===== config.mk =====
export PLATFORM = asap7
export DESIGN_NAME = imm_narrower
export DESIGN_NICKNAME = d
export VERILOG_FILES = /design/src/rtl/imm_pkg.sv /design/src/rtl/imm_narrower_sat_counter.sv /design/src/rtl/imm_narrower.sv
export SDC_FILE = /design/constraint.sdc
export NUM_CORES = 1
export LEC_CHECK = 0
export BUFFER_PORTS_ARGS = -buffer_cell BUFx2_ASAP7_75t_R
export CAP_MARGIN = 0
export CORE_MARGIN = 2
export CORE_UTILIZATION = 57
export CORNER = WC
export DETAILED_ROUTE_END_ITERATION = 8
export PLACE_DENSITY = 0.85
export SLEW_MARGIN = 20
export SYNTH_ARGS = -nofsm -noshare
export SYNTH_HDL_FRONTEND = slang
export SYNTH_SLANG_ARGS = --single-unit
export TNS_END_PERCENT = 100

===== constraint.sdc =====
# times in ps, capacitances in fF
create_clock -name clk -period 440 [get_ports clk]
set_clock_uncertainty 20 [all_clocks]
set_input_delay 22 -clock clk [delete_from_list [all_inputs] [get_ports clk]]
set_output_delay 22 -clock clk [all_outputs]
set_load 5 [all_outputs]

===== src/rtl/imm_pkg.sv =====
// Shared definitions for the immediate narrower and the sign-extender-side checks.
package imm_pkg;

    localparam int DATA_W_DEF = 16;
    localparam int IMM_W_DEF  = 4;

    // Clamp values for a 4-bit signed immediate field.
    localparam logic [3:0] IMM_MAX = 4'b0111;
    localparam logic [3:0] IMM_MIN = 4'b1000;

    typedef enum logic [1:0] {
        IDLE = 2'd0,
        SCAN = 2'd1,
        HOLD = 2'd2
    } state_t;

endpackage


===== src/rtl/imm_narrower_sat_counter.sv =====
// Counter with enable and asynchronous active-low clear that sticks at its maximum value.
module sat_counter #(
    parameter int W = 8
) (
    input  logic         clk,
    input  logic         rst_n,
    input  logic         en,
    output logic [W-1:0] count
);

    logic [W-1:0] count_q;
    logic [W-1:0] count_d;

    always_comb begin
        count_d = count_q;
        if (en && (count_q != {W{1'b1}})) begin
            count_d = count_q + 1'b1;
        end
    end

    always_ff @(posedge clk or negedge rst_n) begin
        if (!rst_n) begin
            count_q <= '0;
        end else begin
            count_q <= count_d;
        end
    end

    assign count = count_q;

endmodule


===== src/rtl/imm_narrower.sv =====
// Recovers a narrow signed immediate from a sign-extended word by scanning off
// redundant sign bits one per cycle, then holds the result for a valid/ready consumer.
module imm_narrower
    import imm_pkg::*;
#(
    parameter int DATA_W   = DATA_W_DEF,
    parameter int IMM_W    = IMM_W_DEF,
    parameter bit SATURATE = 1'b1
) (
    input  logic              clk,
    input  logic              rst_n,
    input  logic              in_valid,
    output logic              in_ready,
    input  logic [DATA_W-1:0] in_data,
    output logic              out_valid,
    input  logic              out_ready,
    output logic [IMM_W-1:0]  out_imm,
    output logic              out_fits,
    output logic [4:0]        out_width,
    output logic [7:0]        overflow_count
);

    localparam logic [4:0] WCNT_INIT = 5'(DATA_W);
    localparam logic [4:0] IMM_LIMIT = 5'(IMM_W);

    state_t                    state_q, state_d;
    logic signed [DATA_W-1:0]  orig_q, orig_d;
    logic signed [DATA_W-1:0]  shreg_q, shreg_d;
    logic [4:0]                wcnt_q, wcnt_d;
    logic [IMM_W-1:0]          out_imm_q, out_imm_d;
    logic                      out_fits_q, out_fits_d;
    logic [4:0]                out_width_q, out_width_d;
    logic                      ovf_inc;

    // Non-fitting words either clamp to the field's extreme or keep their low bits.
    function automatic logic [IMM_W-1:0] narrow_imm(input logic signed [DATA_W-1:0] v,
                                                    input logic fits);
        if (fits || !SATURATE) begin
            return v[IMM_W-1:0];
        end else if (v[DATA_W-1]) begin
            return {1'b1, {(IMM_W-1){1'b0}}};
        end else begin
            return {1'b0, {(IMM_W-1){1'b1}}};
        end
    endfunction

    always_comb begin
        state_d     = state_q;
        orig_d      = orig_q;
        shreg_d     = shreg_q;
        wcnt_d      = wcnt_q;
        out_imm_d   = out_imm_q;
        out_fits_d  = out_fits_q;
        out_width_d = out_width_q;
        case (state_q)
            IDLE: begin
                if (in_valid) begin
                    orig_d  = $signed(in_data);
                    shreg_d = $signed(in_data);
                    wcnt_d  = WCNT_INIT;
                    state_d = SCAN;
                end
            end
            SCAN: begin
                // Top two bits equal means the MSB is a redundant copy of the sign.
                if ((wcnt_q > 5'd1) && (shreg_q[DATA_W-1] == shreg_q[DATA_W-2])) begin
                    shreg_d = shreg_q <<< 1;
                    wcnt_d  = wcnt_q - 5'd1;
                end else begin
                    out_width_d = wcnt_q;
                    out_fits_d  = (wcnt_q <= IMM_LIMIT);
                    out_imm_d   = narrow_imm(orig_q, (wcnt_q <= IMM_LIMIT));
                    state_d     = HOLD;
                end
            end
            HOLD: begin
                if (out_ready) begin
                    state_d = IDLE;
                end
            end
            default: state_d = IDLE;
        endcase
    end

    always_ff @(posedge clk or negedge rst_n) begin
        if (!rst_n) begin
            state_q     <= IDLE;
            orig_q      <= '0;
            shreg_q     <= '0;
            wcnt_q      <= '0;
            out_imm_q   <= '0;
            out_fits_q  <= 1'b0;
            out_width_q <= '0;
        end else begin
            state_q     <= state_d;
            orig_q      <= orig_d;
            shreg_q     <= shreg_d;
            wcnt_q      <= wcnt_d;
            out_imm_q   <= out_imm_d;
            out_fits_q  <= out_fits_d;
            out_width_q <= out_width_d;
        end
    end

    assign in_ready  = (state_q == IDLE);
    assign out_valid = (state_q == HOLD);
    assign out_imm   = out_imm_q;
    assign out_fits  = out_fits_q;
    assign out_width = out_width_q;

    assign ovf_inc = (state_q == HOLD) && out_ready && !out_fits_q;

    sat_counter #(
        .W(8)
    ) u_ovf_cnt (
        .clk  (clk),
        .rst_n(rst_n),
        .en   (ovf_inc),
        .count(overflow_count)
    );

endmodule


* Word-level counts from Yosys, hierarchy flattened
Index checks and enable logic that the tools add are counted.
Widths: inputs -> output; s select.
** Storage, ports and cells
- Register bits :: 57
- Input port bits :: 20
- Output and inout port bits :: 20
- Logic and storage cells :: 44
** Cells by class
- $add $sub $neg :: 2
- Order comparisons :: 2
- Eq/ne operators :: 8
- Multiplexer cells :: 12
- Bitwise gates (word level) :: 1
- Reductions and logical operators :: 11
** Operator list (count)
- $mux 16 :: 2
- $pmux 16 s2 :: 1
- $mux 5 :: 2
- $pmux 5 s2 :: 1
- $add 8x1->8 const B :: 1
- $mux 4 :: 2
- $ne 8x8->1 const B :: 1
- $mux 2 :: 3
- $ne 2x2->1 const B :: 3
- $pmux 2 s3 :: 1
- $reduce_and 3->1 :: 2
- $gt 5x1->1 const B :: 1
- $le 5x3->1 const B :: 1
- $sub 5x1->5 const B :: 1
- $logic_and 1x1->1 :: 4
- $reduce_and 2->1 :: 2
- $eq 2x1->1 const B :: 1
- $eq 2x2->1 const B :: 1
- $logic_not 2->1 :: 1
- $ne 2x1->1 const B :: 1
- $reduce_bool 2->1 :: 1
- $eq 1x1->1 :: 1
- $logic_not 1->1 :: 1
- $not 1->1 :: 1

* Depth between registers and ports, before layout
Gate-level depths: netlist of run 1.
- Word-level depth :: 4
- Gate-level depth with buffers :: 6
- Gate-level depth less buffers :: 4

* Hierarchy
A second synthesis of run 1 with hierarchy kept.
** Unflattened totals
- Cell total of the unflattened synthesis :: 196
- Area total of the unflattened synthesis :: 32.440 um2
** By module, submodules not included
- imm_narrower :: instances 1, cells an instance 157, area an instance 26.521 um2
- sat_counter :: instances 1, cells an instance 39, area an instance 5.919 um2

* Worst setup path before layout of run 1
OpenSTA, ideal clock, no wires.
- Kind :: register to register
- Start :: register shreg_q[14]
- End :: register shreg_q[14]
- Library setup time :: 40.1 ps
- Arrival time :: 344.6 ps
- Data required time :: 379.9 ps
- Setup slack :: 35.2 ps
- Cell stages (with the launch flop) :: 7
- Path buffers :: 2
- Clock period less this slack :: 404.8 ps
- Path through :: DFFASRHQNx1 XOR2x2 OR4x1 BUFx6f AND2x4 BUFx12f AOI221x1
** Between the ends
- Cells in the longest elaborated chain, start to end :: 4
** Ends and longest elaborated chain
- from (decl) :: RTL line imm_narrower.sv:28 : logic signed [DATA_W-1:0] shreg_q, shreg_d;
- from (signal assigned) :: RTL line imm_narrower.sv:97 : shreg_q <= shreg_d;
- $eq 1x1->1 :: RTL line imm_narrower.sv:66 : if ((wcnt_q > 5'd1) && (shreg_q[DATA_W-1] == shreg_q[DATA_W-2])) begin
- $logic_and 1x1->1 :: RTL line imm_narrower.sv:66
- $ne 2x2->1 (no line)
- $reduce_and 3->1 (no line)
Every way passes these cells.
A chain may end at the register's enable or synchronous reset.

* Final worst setup path of run 1
- Start :: register state_q[1]
- End :: register orig_q[15]
** Between the ends
- Cells in the longest elaborated chain, start to end :: 2
** Ends and longest elaborated chain
- from (decl) :: RTL line imm_narrower.sv:26 : state_t state_q, state_d;
- from (signal assigned) :: RTL line imm_narrower.sv:95 : state_q <= state_d;
- $logic_not 2->1 :: RTL line imm_narrower.sv:55 : case (state_q)
- $reduce_and 2->1 (no line)
- to (signal assigned) :: RTL line imm_narrower.sv:96 : orig_q <= orig_d;
- to (decl) :: RTL line imm_narrower.sv:27 : logic signed [DATA_W-1:0] orig_q, orig_d;
Every way passes these cells.

==> results.md, run 1 <==
* Outcome: finished, final reports clean
* Critical-path cell list: AND2x2, NAND2x1, BUFx5, NOR2x1, AOI21x1, BUFx2
* Yosys warning count at 1
* Die area at 135 um2
* Placed cell areas at 39.2 um2
* Reg-to-reg slack, setup at 13 ps
* Most frequent cell after synthesis: DFFASRHQNx1
* GRT Util Overall at 0.0655
* CP max stage delay at 127 ps
* Initial Util at 0.602
* CTS tree: done
* Critical Path Fanout Max at 20
* Worst Max-Slew Pin Slew at 184 ps
* Die X at 11.6 um
* Synth Cell Area at 33.0 um2
* DR iter-0 viols at 81
* Post-layout util at 0.821
* M4 usage at 0.0214
* Maximum vdd drop at 4230 uV
* Share of layout cells above drive strength 1 at 0.429
* Gpl congestion at 0.536
* Fmax at 2340 MHz
* Vias at 2600
* Placed cell count at 342
* Post-synthesis sequential area ratio at 0.529
* RSZ-0062 raised after global routing: no
* Global routing's busiest layer: M3
* Hold slack at 7.87 ps
* Cell area after layout at 45.0 um2
* Hpwl dp at 466 um
* Crit path time final at 427 ps
* Crit path launch type: flop
* Critical path endpoint category: flop
* Drt drc at 0
* Ys flop type: DFFASRHQNx1
* Pins Over Slew Limit at 0
* Antenna-violating nets left at 0
* Inserted Clock Buffers at 5
* Mapped Cells at 201
* M3 usage at 0.139
* Async SR Flop Fraction at 1.00
* Layout Area Growth over Synthesis at 36.4%
* Wire length of the first global-routing pass at 1150 um
* M2 usage at 0.133
* Pre-antenna DRT Iters at 4
* Static leakage at 403 nW
* Vias in the first global route at 2407
* Relative max-transition margin at 0.424
* Clock latency on the worst-skew pair at 88 ps
* Global route overflow at 0
* Max clock buf depth at 2
* Clock sinks at 46
* Avg Vias per Cell at 6.22
* Die Height at 11.6 um
* Nets at 383
* Clk slew on worst S/H paths at 73 ps
* Row Count at 27
* Final non-filler cell total at 418
* Setup TNS at 0 ps
* Pre-CTS WS at 21.2 ps
* Final Cycle Share at 0.969
* Final hold vios at 0
* Pwr Total at 0.521 mW
* Largest net degree at the start of global routing at 29
* Port bufs at 39
* Area of the multi-input gates at 13.1 um2
* Fillers at 233
* Setup Viol. Count Final at 0
* Post-synth top cells: 46 x DFFASRHQNx1, 30 x INVx1, 21 x NOR2x1
* Most area-consuming cells after synthesis: DFFASRHQNx1 53%, AOI221x1 9.3%, NOR2x1 5.6%
* Core footprint at 54.7 um2
* Critical Path RT at 482 ps
* Final setup margin at 13.5 ps
* Synth Register Bits at 46
* Sequential Area at 17.4 um2
* Max Cap Viol at 0
* Area leader, netlist: DFFASRHQNx1
* H-tree depth at 2
* CTS root buffer: BUFx2
* WS Path Type: flop to flop
* Wirelength per Cell at 1.74 um
* Yosys top cell area share at 0.529
* Syn Area/Cell at 0.164 um2
* WL final at 727 um
* WP data arrival at 469 ps
* Critical-path top delay cell: DFFASRHQNx1
* Hold Crit Class: input pin to flop
* I/O pin count at 40
* Diodes inserted at 0
* Power density over cell area at 11600 nW/um2
* Distinct cells, synth at 30
==> state kept, by name (all words and copies together), names as in the netlist <==
register / count
state_q: 2
shreg_q: 16
orig_q: 5
wcnt_q: 5
u_ovf_cnt.count: 8
out_fits: 1
out_width: 5
out_imm: 4
==> path summary, 6_finish.rpt <==
path	start	end	cells after the start
setup / recovery	state_q[1]	orig_q[15]	6
max in group asynchronous	rst_n	out_fits	6
setup reg to reg	state_q[1]	orig_q[15]	6
min in group asynchronous	rst_n	out_width[4]	6
hold / removal	in_data[4]	shreg_q[4]	6
hold reg to reg	orig_q[1]	orig_q[1]	1
==> power by group <==
part / internal (mW) / switching [mW]
clock network: 0.0190 / 0.0333
logic: 0.118 / 0.153
registers: 0.166 / 0.0322
total: 0.303 / 0.218
==> metal layers <==
metal / vias up / part of all wire / wire [um]
M4: 30 / 0.11 / 80
M7: - / 0 / 0
M1: 968 / - / -
M6: 0 / 0 / 0
M2: 1431 / 0.32 / 235
M5: 0 / 0.039 / 28
M3: 171 / 0.53 / 382
==> logic make-up after synthesis <==
family,count (synthesis),share of synthesized area
flip-flops,46,0.529
AO/OA/AOI/OAI,51,0.209
other,1,0.00133
AND/OR/NAND/NOR,60,0.169
buffers and inverters,39,0.0721
XOR/XNOR,4,0.0195
==> cell type report <==
cell class | instances | area share
sequential | 46 | 0.388
multi-input combinational | 115 | 0.291
timing repair buffer | 119 | 0.195
tie | 46 | 0.0448
tap | 54 | 0.0350
inverter | 30 | 0.0292
clock buffer | 6 | 0.0127
clock inverter | 2 | 0.00422
==> what timing repair did <==
item                                    4_1_cts  5_1_grt
endpoints found under the hold margin        54       11
setup buffers                                 0        5
hold buffers                                 62        1
resized for setup                             0        0
endpoints found under the setup margin        0       13
==> layout by cell type, fill, tap and decap left out, drive strengths merged <==
cell       netlist  layout
AND2             5       5
AND3             5       5
AND4             4       4
AND5             1       1
AO21            10      10
AO32             1       1
AOI21            7       7
AOI22            1       1
AOI221          15      15
BUF              9     125
DFFASRHQN       46      46
INV             30      32
NAND2            9       9
NOR2            21      21
OA21             9       9
OA211            6       6
OAI21            1       1
OAI22            1       1
OR2              5       5
OR3              2       2
OR4              5       5
OR5              3       3
TIEHI            1      46
XNOR2            3       3
XOR2             1       1
==> critical path, delay by kind of cell (launching register included) <==
family / cells / cell delay (ps)
buffers and inverters: 2 / 101
flip-flops: 1 / 127
AND/OR/NAND/NOR: 3 / 126
AO/OA/AOI/OAI: 1 / 26
Note: power is estimated with default switching activity, not from simulation.
==> run 2: changes to the inputs <==
PLACE_DENSITY = 0.78   (was 0.85)
==> run 2 against run 1 <==
  * Critical path depth shrank 2
  * Design area shrank 1.5%
  * Register-to-register slack is essentially flat
==> results.md, run 2 (synthesis gave the netlist of run 1 again) <==
* Outcome: finished, final reports clean
* Pwr Total at 0.504 mW
* Layout Area Growth over Synthesis at 34.4%
* Vias in the first global route at 2358
* Hpwl dp at 459 um
* Wirelength per Cell at 1.62 um
* Gpl congestion at 0.561
* Reg-to-reg slack, setup at 14 ps
* Wire length of the first global-routing pass at 1120 um
* Pins Over Slew Limit at 0
* Critical-path top delay cell: DFFASRHQNx1
* Min-Delay Path Depth at 6
* Setup Viol. Count Final at 0
* Critical path endpoint category: flop
* RR Endpoint: shreg_q[10]
* Static leakage at 395 nW
* Critical-path cell list: INVx1, OR4x1, AND2x4, AOI221x1
* Core footprint at 54.7 um2
* Crit path launch type: flop
* Worst flop-to-flop path startpoint: state_q[1]
* Final Cycle Share at 0.969
* H-tree depth at 2
* Die Height at 11.6 um
* Crit path time final at 426 ps
* Pint at 0.291 mW
* CP max stage delay at 127 ps
* Reg2reg path depth at 4
* Combinational power share at 0.518
* CTS root buffer: BUFx2
* Worst min-delay path startpoint: in_data[2]
* Post-cts gate resize count at 0
* Vias at 2539
* Maximum vdd drop at 3410 uV
* Sw frac at 0.421
* GRT Util Overall at 0.0619
* WL final at 667 um
* Clock sinks at 46
* Final hold vios at 0
* Power density over cell area at 11400 nW/um2
* Clock power share at 0.087
* Switching Power at 0.212 mW
* Max Cap Viol at 0
* Largest register FFs at 16
* Most frequent cells in the layout: 115 x BUFx2, 46 x DFFASRHQNx1, 46 x TIEHIx1
* WS Path Type: flop to flop
* Inserted Clock Buffers at 5
* Commonest non-fill, non-tap cell in the layout: BUFx2
* Initial Util at 0.602
* Die X at 11.6 um
* Seq pwr share at 0.394
* Critical Path Fanout Max at 17
* Avg Vias per Cell at 6.18
* WP data arrival at 457 ps
* Max clock buf depth at 2
* Fillers at 247
* RSZ-0062 raised after global routing: no
* Clk slew on worst S/H paths at 67 ps
* CTS tree: done
* Hold slack at 11.4 ps
* Largest net degree at the start of global routing at 33
* Global route overflow at 0
* Worst Hold End: orig_q[2]
* DR iter-0 viols at 30
* I/O pin count at 40
* Hold Crit Class: input pin to flop
* Largest Register: shreg_q
* Fmax at 2350 MHz
* Drt drc at 0
* Worst Max-Slew Pin Slew at 218 ps
* Diodes inserted at 0
* Antenna-violating nets left at 0
* Pre-antenna DRT Iters at 4
* Row Count at 27
* Setup TNS at 0 ps
* Relative max-transition margin at 0.319
* Area of the multi-input gates at 13.1 um2
* Clock latency on the worst-skew pair at 84 ps
* Sequential Area at 17.4 um2
* Critical Path RT at 471 ps
* Nets at 376
* Share of layout cells above drive strength 1 at 0.417
* Die area at 135 um2
* Port bufs at 39
==> run 2: cell count changes in the layout (fill, tap and decap cells not counted), sizes merged <==
cell,before,now
BUF,125,118
==> run 2: worst max-delay path by stage <==
stage                start          end  slack, ps  depth (start not counted)
2_1_floorplan  shreg_q[14]  shreg_q[14]         35                          6
3_3_place_gp   shreg_q[14]  shreg_q[14]         28                          4
3_5_place_dp   shreg_q[14]   shreg_q[5]         21                          4
4_1_cts        shreg_q[14]   shreg_q[6]         12                          4
5_1_grt         state_q[0]   orig_q[15]          2                          6
6_report        state_q[1]  shreg_q[10]         14                          4
==> run 2: timing repair <==
action	4_1_cts	5_1_grt
hold buffers	60	0
hold endpoints to repair	57	0
setup buffers	0	1
endpoints found under the setup margin	0	8
==> run 2: layout make-up <==
cell class	instances	area share
Inverter	30	0.0296
Sequential cell	46	0.394
Timing Repair Buffer	112	0.187
Clock buffer	6	0.00987
Clock inverter	2	0.00362
Multi-Input combinational cell	115	0.296
Tie cell	46	0.0454
Tap cell	54	0.0355
==> run 2: routing by layer <==
metal | share of wire | wire length (um) | track usage
M2 | 0.35 | 236 | 0.136
M3 | 0.49 | 324 | 0.124
M4 | 0.11 | 75 | 0.0211
M5 | 0.046 | 31 | 0.0208
M6 | 0 | 0 | 0
M7 | 0 | 0 | 0
==> run 2: power groups by stage <==
stage	Clock (mW)	Sequential, mW	Combinational, mW
2_1_floorplan	0	0.200	0.207
3_3_place_gp	0	0.202	0.243
3_5_place_dp	0	0.201	0.247
4_1_cts	0.0440	0.199	0.260
5_1_grt	0.0473	0.201	0.275
6_report	0.0439	0.199	0.261
==> run 2: critical path: cells and delay by family (launching register included) <==
kind                   cells  cell delay, ps
and+or+nand+nor            2             170
DFF                        1             127
buffers and inverters      1              43
AOI/OAI and AO/OA          1              31
==> run 2: stage by stage <==
stage / instance area (um2) / setup WS (ps) / cells / util
after CTS: 44.2 / 12.3 / 410 / 0.808
after global routing: 44.3 / 1.69 / 411 / 0.809
after detailed placement: 39.2 / 20.8 / 342 / 0.717
after global placement: 39.2 / 28.2 / 342 / 0.717
final: 44.3 / 13.9 / 411 / 0.809
after floorplan: 34.9 / 35.2 / 246 / -
==> run 3: changes to the inputs <==
MAX_ROUTING_LAYER = M5   (was not set)
==> run 3 against run 2 <==
  * Count of clock-buffer cells in the layout rose by 1
  * Combinational power is essentially flat
  * Register-to-register slack worse by 4 ps
  * Critical endpoint is now shreg_q[1]
  * Power is 0.54% lower
==> results.md, run 3 (synthesis gave the netlist of run 1 again) <==
* Critical-path top delay cell: DFFASRHQNx1
* Gpl congestion at 0.625
* WL final at 651 um
* Drt drc at 0
* Final hold vios at 0
* Cell area after layout at 44.5 um2
* M2 Wirelength at 228 um
* Wirelength per Cell at 1.58 um
* Largest register FFs at 16
* Outcome: finished, final reports clean
* Worst Max-Slew Pin Slew at 211 ps
* Setup Viol. Count Final at 0
* Pins Over Slew Limit at 0
* Crit path time final at 430 ps
* Inserted Clock Buffers at 5
* I/O pin count at 40
* Layout Area Growth over Synthesis at 34.9%
* Setup Buffers After CTS at 0
* M4 wire length at 67 um
* CP Launch Point: shreg_q[14]
* Global route overflow at 0
* Reg-to-reg slack, setup at 10 ps
* Die X at 11.6 um
* GRT Util Overall at 0.0779
* WP data arrival at 462 ps
* WS Path Type: flop to flop
* CP max stage delay at 122 ps
* Largest net degree at the start of global routing at 33
* Port bufs at 39
* Reg2reg path depth at 4
* Critical-path cell list: XOR2x2, OR4x1, AND2x4, AOI221x1
* Vias in the first global route at 2330
* Diodes inserted at 0
* Post-layout util at 0.812
* Core footprint at 54.7 um2
* Nets at 378
* Power density over cell area at 11300 nW/um2
* Largest Register: shreg_q
* Antenna-violating nets left at 0
* Setup TNS at 0 ps
* Fillers at 256
* Clk slew on worst S/H paths at 64 ps
* M3 WL at 325 um
* DR iter-0 viols at 70
* Max Cap Viol at 0
* Worst min-delay path startpoint: in_data[12]
* Row Count at 27
* Maximum vdd drop at 3500 uV
* Clock latency on the worst-skew pair at 82 ps
* Die area at 135 um2
* RSZ-0062 raised after global routing: no
* Most frequent cells in the layout: 118 x BUFx2, 46 x DFFASRHQNx1, 46 x TIEHIx1
* Area of the multi-input gates at 13.1 um2
* Avg Vias per Cell at 6.02
* RR Endpoint: shreg_q[1]
* Die Height at 11.6 um
* Max clock buf depth at 2
* Critical Path Fanout Max at 17
* Critical path endpoint category: flop
* Initial Util at 0.602
* Fmax at 2320 MHz
* Hpwl dp at 446 um
* Pre-antenna DRT Iters at 4
* CTS tree: done
* Final Cycle Share at 0.978
* Sequential Area at 17.4 um2
* Hold Crit Class: input pin to flop
* Share of layout cells above drive strength 1 at 0.421
* Crit path launch type: flop
* Relative max-transition margin at 0.342
* Min-Delay Path Depth at 6
* Static leakage at 397 nW
* Critical Path RT at 472 ps
* Vias at 2488
* Clock sinks at 46
* CTS root buffer: BUFx2
* Post-cts gate resize count at 0
* Placed cell areas at 39.3 um2
* Hold slack at 13.8 ps
* Worst flop-to-flop path startpoint: shreg_q[14]
* Wire length of the first global-routing pass at 1080 um
* H-tree depth at 2
* Worst Hold End: shreg_q[12]
* Commonest non-fill, non-tap cell in the layout: BUFx2
==> run 3: through the flow <==
stage          instances  total power [mW]  setup slack, ps
2_1_floorplan        246             0.407             35.2
3_3_place_gp         342             0.444             28.1
3_5_place_dp         342             0.447             21.6
4_1_cts              411             0.501             13.3
5_1_grt              413             0.520             1.61
6_report             413             0.501             9.84
==> run 3: layout make-up <==
type                            instances  area share
Inverter                               30      0.0295
Sequential cell                        46       0.392
Clock inverter                          1     0.00164
Timing Repair Buffer                  114       0.190
Multi-Input combinational cell        115       0.295
Clock buffer                            7      0.0115
Tap cell                               54      0.0354
Tie cell                               46      0.0453
==> run 3: how the worst max path moves through the flow <==
stage	to	slack [ps]	depth (start not counted)
2_1_floorplan	shreg_q[14]	35	6
3_3_place_gp	shreg_q[14]	28	4
3_5_place_dp	shreg_q[12]	22	4
4_1_cts	shreg_q[5]	13	4
5_1_grt	shreg_q[5]	2	4
6_report	shreg_q[1]	10	4
==> run 3: power by group <==
| group | switching, mW | internal (mW) | total [mW] |
|---|---|---|---|
| registers | 0.0330 | 0.166 | 0.199 |
| logic | 0.146 | 0.112 | 0.259 |
| clock network | 0.0298 | 0.0134 | 0.0432 |
==> run 3: what timing repair did <==
action,4_1_cts,5_1_grt
setup endpoints to repair,0,0
hold buffers,61,2
endpoints found under the hold margin,58,2
==> run 3: critical path, delay by kind of cell, from the launching register on <==
family           cells  cell delay [ps]
XOR/XNOR             1               59
flip-flops           1              122
AO/OA/AOI/OAI        1               29
AND/OR/NAND/NOR      2              166
==> run 3: per-layer routing <==
layer	vias to the layer above	GRT usage	share of wire
M4	31	0.0249	0.10
M7	-	-	0
M6	0	-	0
M3	147	0.122	0.50
M2	1352	0.125	0.35
M1	958	-	-
M5	0	0.0196	0.045
